File: src/rtl/demux_pkg.sv
// Shared constants for the 1-to-4 registered demultiplexer.
// Channel indices line up with the sel encoding and the sel_oh bit order.
package demux_pkg;

    localparam int SEL_W  = 2;
    localparam int NUM_CH = 4;

    localparam int CH_X = 0;
    localparam int CH_Y = 1;
    localparam int CH_Z = 2;
    localparam int CH_K = 3;

endpackage : demux_pkg

File: src/rtl/demux_sel_dec.sv
// Combinational decode of the 2-bit route select into a one-hot channel vector.
// Every select value has its own arm, so no code falls through to a held value.
module demux_sel_dec
    import demux_pkg::*;
(
    input  logic [SEL_W-1:0]  sel_i,
    output logic [NUM_CH-1:0] onehot_o
);

    always_comb begin
        onehot_o = '0;
        case (sel_i)
            2'b00:   onehot_o[CH_X] = 1'b1;
            2'b01:   onehot_o[CH_Y] = 1'b1;
            2'b10:   onehot_o[CH_Z] = 1'b1;
            2'b11:   onehot_o[CH_K] = 1'b1;
            default: onehot_o = '0;
        endcase
    end

endmodule : demux_sel_dec

File: src/rtl/demux_1x4.sv
// Registered 1-to-4 demultiplexer: the selected channel loads a, the others load
// the idle fill pattern. Also reports the captured select one-hot and a change pulse.
module demux_1x4
    import demux_pkg::*;
#(
    parameter int WIDTH    = 1,
    parameter bit IDLE_VAL = 1'b0
) (
    input  logic              clk,
    input  logic              rst,
    input  logic [WIDTH-1:0]  a,
    input  logic [SEL_W-1:0]  sel,
    output logic [WIDTH-1:0]  x,
    output logic [WIDTH-1:0]  y,
    output logic [WIDTH-1:0]  z,
    output logic [WIDTH-1:0]  k,
    output logic [NUM_CH-1:0] sel_oh,
    output logic              sel_chg
);

    localparam logic [WIDTH-1:0] FILL = {WIDTH{IDLE_VAL}};

    logic [NUM_CH-1:0] oh_d;
    logic [WIDTH-1:0]  x_d, y_d, z_d, k_d;
    logic              chg_d;

    logic [WIDTH-1:0]  x_q, y_q, z_q, k_q;
    logic [NUM_CH-1:0] oh_q;
    logic              chg_q;
    logic [SEL_W-1:0]  sel_prev_q;

    demux_sel_dec u_sel_dec (
        .sel_i    (sel),
        .onehot_o (oh_d)
    );

    always_comb begin
        x_d   = oh_d[CH_X] ? a : FILL;
        y_d   = oh_d[CH_Y] ? a : FILL;
        z_d   = oh_d[CH_Z] ? a : FILL;
        k_d   = oh_d[CH_K] ? a : FILL;
        chg_d = (sel != sel_prev_q);
    end

    // Reset wins over capture; the previous-sel register returns to 00 so the
    // first capture after reset is judged against channel x.
    always_ff @(posedge clk) begin
        if (rst) begin
            x_q        <= FILL;
            y_q        <= FILL;
            z_q        <= FILL;
            k_q        <= FILL;
            oh_q       <= '0;
            chg_q      <= 1'b0;
            sel_prev_q <= '0;
        end else begin
            x_q        <= x_d;
            y_q        <= y_d;
            z_q        <= z_d;
            k_q        <= k_d;
            oh_q       <= oh_d;
            chg_q      <= chg_d;
            sel_prev_q <= sel;
        end
    end

    assign x       = x_q;
    assign y       = y_q;
    assign z       = z_q;
    assign k       = k_q;
    assign sel_oh  = oh_q;
    assign sel_chg = chg_q;

endmodule : demux_1x4

File: config.mk
export PLATFORM = asap7
export DESIGN_NAME = demux_1x4
export DESIGN_NICKNAME = d
export VERILOG_FILES = /design/src/rtl/demux_pkg.sv /design/src/rtl/demux_sel_dec.sv /design/src/rtl/demux_1x4.sv
export SDC_FILE = /design/constraint.sdc
export NUM_CORES = 1
export LEC_CHECK = 0
export BUFFER_PORTS_ARGS = -buffer_cell BUFx3_ASAP7_75t_R
export CAP_MARGIN = 30
export CORE_AREA = 0.5 0.5 4.6 4.8
export CORNER = BC
export DETAILED_ROUTE_END_ITERATION = 10
export DIE_AREA = 0 0 5.1 5.3
export PLACE_DENSITY_LB_ADDON = 0.1
export RECOVER_POWER = 25
export SLEW_MARGIN = 5
export SYNTH_ARGS = -nofsm -noshare
export SYNTH_HDL_FRONTEND = slang
export SYNTH_SLANG_ARGS = --single-unit
File: constraint.sdc
# times in ps, capacitances in fF
create_clock -name clk -period 120 [get_ports clk]
set_input_delay 12 -clock clk [delete_from_list [all_inputs] [get_ports clk]]
set_output_delay 12 -clock clk [all_outputs]
set_load 2 [all_outputs]
==> run summary, run 1 <==
RUN STATUS
-------------------------------------------------------------------------------
Status                                                             complete, no violations

SYNTH
-------------------------------------------------------------------------------
Synthesis Warnings                                                            1
Syn_nets                                                                     44
Fraction of the yosys area taken by sequential cells                     57.74%
Gate count of the mapped netlist                                             39
Area of the mapped netlist                                            5.555 µm²
Synth cell types                                                             12
Number of flip-flops and latches in the synthesized netlist                  11
Average cell area after synthesis                                    0.1424 µm²

DETAILED ROUTING
-------------------------------------------------------------------------------
Drt drc                                                                       0
Via-to-Cell Ratio                                                         4.000
Vias                                                                        356
Aggregate routed wire length                                              70 µm
Number of DRC markers after the initial detailed-route iteration              0
Number of antenna-violating nets in the routed design                         0
Per-cell routed wire length                                           0.7865 µm
Router iterations before antenna repair                                       1

LAYOUT
-------------------------------------------------------------------------------
Number of cells in the finished layout apart from fillers                    89
Final design utilization                                                 48.18%
Area of the multi-input gates                                         1.429 µm²
Total Nets Final                                                             65
Synth-to-Final Area Change                                               42.26%
Layout cell share with drive strength beyond 1                           50.85%
Count of antenna diodes in the layout                                         0
Register area                                                         3.208 µm²
Filler cells                                                                 78
Summed area of non-filler cells in the final layout                   7.902 µm²

CRITICAL PATH
-------------------------------------------------------------------------------
Worst Setup Path Type                                                reg -> out
Data required time of the worst path                                     108 ps
Setup slack of the worst register-to-register path                        38 ps
Data arrival at the endpoint of the critical path                         87 ps
Worst reg2reg path startpoint                                      sel_prev_q[0]
Critical path capture point type                                     output pin
Worst r2r dst                                                           sel_chg
Worst reg-to-reg path cell count                                              2
Gate family responsible for the most delay along the worst path      flip-flops
Crit-path cells                                                    INVx1, BUFx3
Maximum cell stage delay along the critical path                          38 ps
Nature of the critical path startpoint                                flip-flop
Bufs and invs on worst path                                                   2
Slowest cell on crit path                                          DFFHQNx1_ASAP7_75t_R
Crit Path Max Fanout                                                          1

STA
-------------------------------------------------------------------------------
Hold WS                                                                7.572 ps
Post-Route Skew                                                       0.1760 ps
Final worst-path setup slack                                           21.15 ps
Count of final hold-check violations                                          0
Slew headroom                                                            85.20%
Summed negative setup slack over all endpoints                             0 ps
Least-Margin Pin Slew                                                  47.36 ps
Clock period minus final worst setup slack                             98.85 ps
Final setup fails                                                             0
Maximum clock rate                                                    10.12 GHz
Fin crit share                                                           82.38%
Unrepaired setup endpoints after global routing                              no
Max-slew violations                                                           0

GRT
-------------------------------------------------------------------------------
Maximum number of pins on one net before global-route repair                 11
Wire length of the first global-routing pass                             121 µm
Via count of the first global-routing pass                                  363
All-layer global routing usage                                           4.062%
Congestion Overflow GR                                                        0

FLOORPLAN
-------------------------------------------------------------------------------
Core area                                                             16.40 µm²
IO Pins                                                                      14
Placement Rows                                                               15
Die boundary width                                                     5.100 µm
Die Y                                                                  5.300 µm
Initial cell density of the core                                         33.87%
Die area                                                              27.03 µm²

PWR
-------------------------------------------------------------------------------
Sw Share                                                                 23.32%
Static Leak                                                            4.548 nW
Switching pwr                                                          62.95 µW
Proportion of power drawn by combinational gates                          13.1%
Total power of the final layout                                        270.0 µW
Clock power frac                                                          33.0%
Flop pwr share                                                            53.9%
Worst supply voltage drop on vdd                                     0.006060 V
Pwr/cell area                                                      34170 mW/mm²
Cell Int Power                                                         207.0 µW

CLOCK NETWORK
-------------------------------------------------------------------------------
Total of cells resized after clock tree synthesis                             0
Inserted Clock Buffers                                                        3
Post-CTS setup repair buffer count                                            0
CTS HTree Levels                                                              1
CTS root buffer                                                    BUFx2_ASAP7_75t_R
Clock network latency to the later pin of the worst-skew pair             29 ps
TritonCTS clock tree                                                      built
Clock Pin Slew Worst Setup and Hold Paths                                 15 ps
Max Buffers Root-to-Sink                                                      2
Clock sink count                                                             11

PLACEMENT
-------------------------------------------------------------------------------
Worst slack, placed                                                    32.92 ps
GP Congestion                                                            0.4732
Placed wire-length estimate                                            54.20 µm
Dpl cells                                                                    80
# port buffers                                                               13
Placed Instance Area                                                  7.275 µm²

HOLD PATH
-------------------------------------------------------------------------------
Instance count along the most critical hold path                              3
Hold Startpoint                                                               a
Hold Crit Class                                                       in -> reg
WHS Endpoint                                                                  z

FLOW RUN
-------------------------------------------------------------------------------
MaxCap Viol Count                                                             0

per-layer routing:
metal / vias up / routed length [µm] / global-route usage [%]
M1: 152 / - / -
M2: 163 / 23 / 6.908
M3: 29 / 31 / 7.099
M4: 12 / 7 / 1.947
M5: 0 / 6 / 4.326
M6: 0 / 0 / 0
M7: - / 0 / 0
cell usage after synthesis (all sizes together):
cell / count / area (µm²)
INV: 13 / 0.6269
OA21: 1 / 0.1021
BUF: 2 / 0.2916
DFFHQN: 11 / 3.208
OR3: 1 / 0.08748
AND4: 4 / 0.4520
AND2: 2 / 0.1750
AND3: 3 / 0.2624
XNOR2: 2 / 0.3499
worst min-delay path: cells and delay by family:
family                 cells  cell delay [ps]
buffers and inverters      2               24
and+or+nand+nor            1               13
final cells by class:
| type | count | share of cell area, % |
|---|---|---|
| clock buffer | 4 | 3.690 |
| inverter | 13 | 7.749 |
| multi-input combinational | 13 | 18.08 |
| sequential | 11 | 40.59 |
| tap | 30 | 11.07 |
| timing repair buffer | 18 | 18.82 |
kinds of logic after synthesis:
logic type	share of synthesized area [%]
compound gates	1.837
xor+xnor	6.299
buf+inv	16.54
flops	57.74
simple gates	17.59
power groups by stage:
| stage | clock, mW | combinational, mW | sequential (mW) |
|---|---|---|---|
| finish | 0.0890 | 0.0353 | 0.146 |
| global route | 0.0948 | 0.0369 | 0.146 |
| CTS | 0.0906 | 0.0359 | 0.146 |
| detailed placement | 0 | 0.0327 | 0.150 |
| global placement | 0 | 0.0321 | 0.150 |
| floorplan | 0 | 0.0231 | 0.150 |
sequential cells by signal (all words and copies together) (netlist names):
name,flops
sel_prev_q,2
z,1
x,1
sel_chg,1
k,1
y,1
sel_oh,4
worst max path at each step:
| stage | start | end | slack [ps] | cells after the start |
|---|---|---|---|---|
| 5_1_grt | y | y | 18 | 2 |
| 3_5_place_dp | sel_prev_q[0] | sel_chg | 33 | 2 |
| 3_3_place_gp | sel_prev_q[1] | sel_chg | 34 | 2 |
| 2_1_floorplan | sel_prev_q[1] | sel_chg | 34 | 2 |
| 4_1_cts | y | y | 21 | 2 |
| 6_report | y | y | 21 | 2 |
cells in the final DEF (no fill, tap or decap), drive strengths merged:
cell	netlist	routed
OR3	1	1
AND4	4	4
DFFHQN	11	11
INV	13	13
AND3	3	3
XNOR2	2	2
OA21	1	1
AND2	2	2
BUF	2	22
what timing repair did:
action / in CTS / in global routing
setup endpoints to repair: 0 / 0
hold buffers: 5 / 0
hold endpoints to repair: 8 / 0
No activity file was read; power rests on OpenSTA's default activity.
==> inputs of run 2 (changes only) <==
clock period = 98 ps   (was 120 ps; I/O delays follow)
==> run 2 against run 1 <==
Design area is the same. Cell count is the same. Global-route usage grew 0.24 points. Setup slack lost 20 ps. Sequential share of layout area is the same. Core utilization is the same. Die area is the same. Clock power grew 22%. Critical path type unchanged. Critical endpoint unchanged. Largest cell class unchanged. Highest routed layer unchanged.
==> run summary, run 2 (synthesized netlist as in run 1, its figures left out) <==
CRITICAL PATH
-------------------------------------------------------------------------------
Worst reg2reg path startpoint                                      sel_prev_q[1]
Crit Path Max Fanout                                                          1   unchanged
Critical path capture point type                                     output pin
Worst reg-to-reg path cell count                                              2   unchanged
Gate family responsible for the most delay along the worst path      flip-flops
Worst r2r dst                                                           sel_chg
Setup slack of the worst register-to-register path                        16 ps   -22 ps
Data arrival at the endpoint of the critical path                         87 ps   about the same
Crit-path cells                                                    INVx1, BUFx3
Nature of the critical path startpoint                                flip-flop
Worst setup path start                                                        y
Slowest cell on crit path                                          DFFHQNx1_ASAP7_75t_R
Number of cells on the critical path                                          2   unchanged
Bufs and invs on worst path                                                   2   unchanged
Worst Setup Path Type                                                reg -> out
Data required time of the worst path                                      88 ps   -20 ps
Maximum cell stage delay along the critical path                          37 ps   about the same
Crit path capture                                                             y

STA
-------------------------------------------------------------------------------
Summed negative setup slack over all endpoints                             0 ps   unchanged
Slew headroom                                                            85.12%   about the same
Final setup fails                                                             0   unchanged
Unrepaired setup endpoints after global routing                             yes
Post-Route Skew                                                      0.09203 ps   -0.08395 ps
Max-slew violations                                                           0   unchanged
Clock period minus final worst setup slack                             96.37 ps
Least-Margin Pin Slew                                                  47.61 ps   +0.2505 ps
Fin crit share                                                           98.33%
Maximum clock rate                                                    10.38 GHz
Count of final hold-check violations                                          0   unchanged

FLOW RUN
-------------------------------------------------------------------------------
MaxCap Viol Count                                                             0   unchanged

DETAILED ROUTING
-------------------------------------------------------------------------------
Number of antenna-violating nets in the routed design                         0   unchanged
M2 Wirelength                                                             24 µm   +4.3%
Drt drc                                                                       0   unchanged
Router iterations before antenna repair                                       1   unchanged
Wire length on M3                                                         32 µm   +3.2%
Per-cell routed wire length                                           0.8090 µm   +2.9%
Vias                                                                        360   +1.1%
Aggregate routed wire length                                              72 µm   +2.9%
M4 wire length                                                             8 µm   +14%
Number of DRC markers after the initial detailed-route iteration              0   unchanged
Max layer used                                                               M5
Via-to-Cell Ratio                                                         4.045   +1.1%

CLOCK NETWORK
-------------------------------------------------------------------------------
TritonCTS clock tree                                                      built
Clock Pin Slew Worst Setup and Hold Paths                                 14 ps   about the same
Inserted Clock Buffers                                                        3   unchanged
Clock network latency to the later pin of the worst-skew pair             29 ps   about the same
CTS HTree Levels                                                              1   unchanged
Clock sink count                                                             11   unchanged
Max Buffers Root-to-Sink                                                      2   unchanged
Post-CTS setup repair buffer count                                            0   unchanged
CTS root buffer                                                    BUFx2_ASAP7_75t_R

LAYOUT
-------------------------------------------------------------------------------
Number of cells in the finished layout apart from fillers                    89   unchanged
Layout cell share with drive strength beyond 1                           50.85%   unchanged
Highest-count cells in the layout ignoring fill and taps           12 x BUFx3_ASAP7_75t_R, 11 x INVx1_ASAP7_75t_R, 11 x DFFHQNx1_ASAP7_75t_R, 10 x BUFx2_ASAP7_75t_R
Synth-to-Final Area Change                                               42.26%   unchanged
Total Nets Final                                                             65   unchanged
Number of flip-flops in the largest register                                  4   unchanged
Count of antenna diodes in the layout                                         0   unchanged
Commonest non-fill, non-tap cell in the layout                     BUFx3_ASAP7_75t_R
Final design utilization                                                 48.18%   unchanged

FLOORPLAN
-------------------------------------------------------------------------------
Die area                                                              27.03 µm²   unchanged
IO Pins                                                                      14   unchanged
Placement Rows                                                               15   unchanged
Initial cell density of the core                                         33.87%   unchanged
Die Y                                                                  5.300 µm   unchanged
Core area                                                             16.40 µm²   unchanged
Die boundary width                                                     5.100 µm   unchanged

PWR
-------------------------------------------------------------------------------
Pwr/cell area                                                      41880 mW/mm²   +23%
Total power of the final layout                                        330.9 µW   +23%
Static Leak                                                            4.548 nW   unchanged
Worst supply voltage drop on vdd                                     0.007525 V   +24%

PLACEMENT
-------------------------------------------------------------------------------
# port buffers                                                               13   unchanged
Dpl cells                                                                    80   unchanged
Placed wire-length estimate                                            54.30 µm   +0.18%
GP Congestion                                                            0.4732   unchanged

GRT
-------------------------------------------------------------------------------
All-layer global routing usage                                           4.299%   +0.24 points
Wire length of the first global-routing pass                             128 µm   +5.8%
Maximum number of pins on one net before global-route repair                 11   unchanged
Congestion Overflow GR                                                        0   unchanged
Via count of the first global-routing pass                                  365   +0.55%

HOLD PATH
-------------------------------------------------------------------------------
Hold Crit Class                                                       in -> reg
Instance count along the most critical hold path                              3   unchanged
Hold Startpoint                                                               a

RUN STATUS
-------------------------------------------------------------------------------
Status                                                             complete, no violations

run 2: cell counts in the layout (fill, tap and decap cells not counted):
Identical to the previous run, type by type.
run 2: per-layer routing:
layer	vias up	global-route usage (%)
M7	-	0
M6	0	0
M5	0	3.827
M4	10	2.478
M3	28	7.711
M2	170	7.401
M1	152	-
run 2: what timing repair did:
action,CTS,global route
resized for setup,0,0
hold endpoints to repair,9,0
hold buffers,5,0
setup endpoints to repair,0,9
run 2: worst min-delay path by stage:
stage	end	slack, ps
after floorplan	k	11
after global placement	k	25
after detailed placement	k	26
after CTS	y	6
after global routing	y	5
final	z	6
run 2: area by class of cell:
cell class                 instances  area, µm²
clock buffer                       4     0.2916
fill                              83      8.500
inverter                          13     0.6124
multi-input combinational         13      1.429
sequential                        11      3.208
tap                               30     0.8748
timing repair buffer              18      1.487
run 2: worst register-to-register path, stage delays in order, from the launching register on:
cell and delay, ps:
DFFHQNx1_ASAP7_75t_R 41, XNOR2x1_ASAP7_75t_R 18, OA21x2_ASAP7_75t_R 17
run 2: stage by stage:
stage	setup slack, ps	instance area [µm²]	hold WS (ps)
finish	1.634	7.902	5.734
detailed placement	10.92	7.275	25.53
global placement	12.16	7.275	25.33
CTS	0.8700	7.932	5.521
global route	-2.752	7.902	4.794
floorplan	12.33	5.555	10.82
run 2: power breakdown:
group	leakage (nW)	total (mW)	switching, mW	internal [mW]
Sequential	1.78	0.178	0.00269	0.176
Clock	0.174	0.109	0.0552	0.0541
Combinational	2.59	0.0432	0.0196	0.0237
Total	4.55	0.331	0.0774	0.254
==> inputs of run 3 (changes only) <==
==> constraint.sdc (replaced) <==
# times in ps, capacitances in fF
create_clock -name clk -period 98 [get_ports clk]
set_input_delay 19.6 -clock clk [delete_from_list [all_inputs] [get_ports clk]]
set_output_delay 19.6 -clock clk [all_outputs]
set_load 2 [all_outputs]
==> run 3 against run 2 <==
The flow now finishes with violations (setup timing). Design area down 4.6%. Combinational power down 9.5%. Non-clock buffer count down 5. Critical path depth unchanged. Cell count down 5.6%. Sequential share of layout area up 2.0 points. Global-route usage down 0.33 points. Clock skew down 0.057 ps. Clock power about the same. Total power down 2.0%. Via count down 14%. Largest cell class unchanged.
==> run summary, run 3 (synthesized netlist as in run 1, its figures left out) <==
PWR
-------------------------------------------------------------------------------
Static Leak                                                            4.312 nW   -5.2%
Worst supply voltage drop on vdd                                     0.008506 V   +13%
Pwr/cell area                                                      43020 mW/mm²   +2.7%

DETAILED ROUTING
-------------------------------------------------------------------------------
Vias                                                                        310   -14%
Per-cell routed wire length                                           0.7738 µm   -4.3%
Via-to-Cell Ratio                                                         3.690   -8.8%
Router iterations before antenna repair                                       2   +1
Aggregate routed wire length                                              65 µm   -9.7%
Wire length on M3                                                         30 µm   -6.3%
M2 Wirelength                                                             23 µm   -4.2%
Number of DRC markers after the initial detailed-route iteration              3   +3
M4 wire length                                                             6 µm   -25%
Drt drc                                                                       0   unchanged
Number of antenna-violating nets in the routed design                         0   unchanged

FLOORPLAN
-------------------------------------------------------------------------------
Initial cell density of the core                                         33.87%   unchanged
Die boundary width                                                     5.100 µm   unchanged
Core area                                                             16.40 µm²   unchanged
IO Pins                                                                      14   unchanged
Placement Rows                                                               15   unchanged
Die area                                                              27.03 µm²   unchanged
Die Y                                                                  5.300 µm   unchanged

STA
-------------------------------------------------------------------------------
Final worst-path setup slack                                          -7.889 ps   -9.522 ps
Clock period minus final worst setup slack                             105.9 ps   +9.522 ps
Count of final hold-check violations                                          0   unchanged
Max-slew violations                                                           0   unchanged
Slew headroom                                                            85.73%   +0.61 points
Final setup fails                                                             9   +9
Post-Route Skew                                                      0.03477 ps   -0.05726 ps
Fin crit share                                                           108.0%   +9.7 points
Unrepaired setup endpoints after global routing                             yes
Least-Margin Pin Slew                                                  45.65 ps   -1.958 ps
Maximum clock rate                                                    9.444 GHz   -9.0%

CRITICAL PATH
-------------------------------------------------------------------------------
Worst Setup Path Type                                                reg -> out
Crit Path Max Fanout                                                          1   unchanged
Crit-path cells                                                    INVx1, BUFx3
Slowest cell on crit path                                          DFFHQNx1_ASAP7_75t_R
Data arrival at the endpoint of the critical path                         86 ps   about the same
Nature of the critical path startpoint                                flip-flop
Data required time of the worst path                                      78 ps   -10 ps
Critical path capture point type                                     output pin
Maximum cell stage delay along the critical path                          37 ps   about the same

HOLD PATH
-------------------------------------------------------------------------------
Hold Crit Class                                                       in -> reg

FLOW RUN
-------------------------------------------------------------------------------
MaxCap Viol Count                                                             0   unchanged

RUN STATUS
-------------------------------------------------------------------------------
Status                                                             finished with violations
Violations in the final reports                                    setup timing

PLACEMENT
-------------------------------------------------------------------------------
# port buffers                                                               13   unchanged
Worst slack, placed                                                    10.52 ps   -0.4025 ps
Placed wire-length estimate                                            53.70 µm   -1.1%
Placed Instance Area                                                  7.275 µm²   unchanged
GP Congestion                                                            0.4750   +0.38%

GRT
-------------------------------------------------------------------------------
Congestion Overflow GR                                                        0   unchanged
Maximum number of pins on one net before global-route repair                 11   unchanged
Wire length of the first global-routing pass                             120 µm   -6.3%
All-layer global routing usage                                           3.972%   -0.33 points
Via count of the first global-routing pass                                  320   -12%

LAYOUT
-------------------------------------------------------------------------------
Highest-count cells in the layout ignoring fill and taps           12 x BUFx3_ASAP7_75t_R, 11 x INVx1_ASAP7_75t_R, 11 x DFFHQNx1_ASAP7_75t_R, 5 x BUFx2_ASAP7_75t_R
Commonest non-fill, non-tap cell in the layout                     BUFx3_ASAP7_75t_R
Total Nets Final                                                             60   -7.7%
Number of flip-flops in the largest register                                  4   unchanged
Summed area of non-filler cells in the final layout                   7.538 µm²   -4.6%
Count of antenna diodes in the layout                                         0   unchanged
Synth-to-Final Area Change                                               35.70%
Layout cell share with drive strength beyond 1                           46.30%   -4.6 points

CLOCK NETWORK
-------------------------------------------------------------------------------
Max Buffers Root-to-Sink                                                      2   unchanged
Post-cts hold buffer count                                                    0   -5
TritonCTS clock tree                                                      built
Post-CTS setup repair buffer count                                            0   unchanged
Clock sink count                                                             11   unchanged
Inserted Clock Buffers                                                        3   unchanged
Total of cells resized after clock tree synthesis                             0   unchanged
Clock network latency to the later pin of the worst-skew pair             29 ps   about the same
Clock Pin Slew Worst Setup and Hold Paths                                 14 ps   about the same
CTS HTree Levels                                                              1   unchanged
CTS root buffer                                                    BUFx2_ASAP7_75t_R

[run 3: cell types whose count changed in the layout (fill, tap and decap cells not counted), sizes merged]
cell	delta
BUF	-5
[run 3: metal layers]
| metal | up-vias | GRT usage, % | part of all wire, % |
|---|---|---|---|
| M1 | 141 | - | - |
| M4 | 10 | 1.947 | 9.2 |
| M6 | 0 | 0 | 0 |
| M2 | 138 | 7.061 | 35 |
| M3 | 21 | 6.854 | 46 |
| M5 | 0 | 3.993 | 7.7 |
| M7 | - | 0 | 0 |
[run 3: stage by stage]
step	power [mW]	hold slack [ps]	utilization [%]	TNS (ps)	std cells
after global routing	0.3356	2.596	45.96	-93.03	84
after CTS	0.3274	3.037	46.13	-66.61	84
final	0.3243	3.421	45.96	-60.91	84
after global placement	0.2230	35.18	44.36	0	80
after detailed placement	0.2237	35.62	44.36	0	80
after floorplan	0.2117	20.62	-	0	39
[run 3: final timing paths]
check | start | slack [ps] | depth (start not counted) | end
setup / recovery | y | -8 | 2 | y
hold / removal | a | 3 | 2 | k
setup reg to reg | sel_prev_q[1] | 16 | 2 | sel_chg
hold reg to reg | sel_prev_q[0] | 48 | 2 | sel_chg
[run 3: critical path, delay by kind of cell, from the launching register on]
kind     cells  cell delay (ps)
buf+inv      2               20
flops        1               37
[run 3: area by class of cell]
type                       count  area [µm²]
clock buffer                   4      0.2916
fill                          85       8.865
inverter                      13      0.6124
multi-input combinational     13       1.429
sequential                    11       3.208
tap                           30      0.8748
timing repair buffer          13       1.123
[run 3: where the power goes]
part,internal [mW],switching (mW),leakage [nW]
clock,0.0541,0.0527,0.174
sequential,0.176,0.00256,1.78
combinational,0.0207,0.0183,2.36
total,0.251,0.0736,4.31
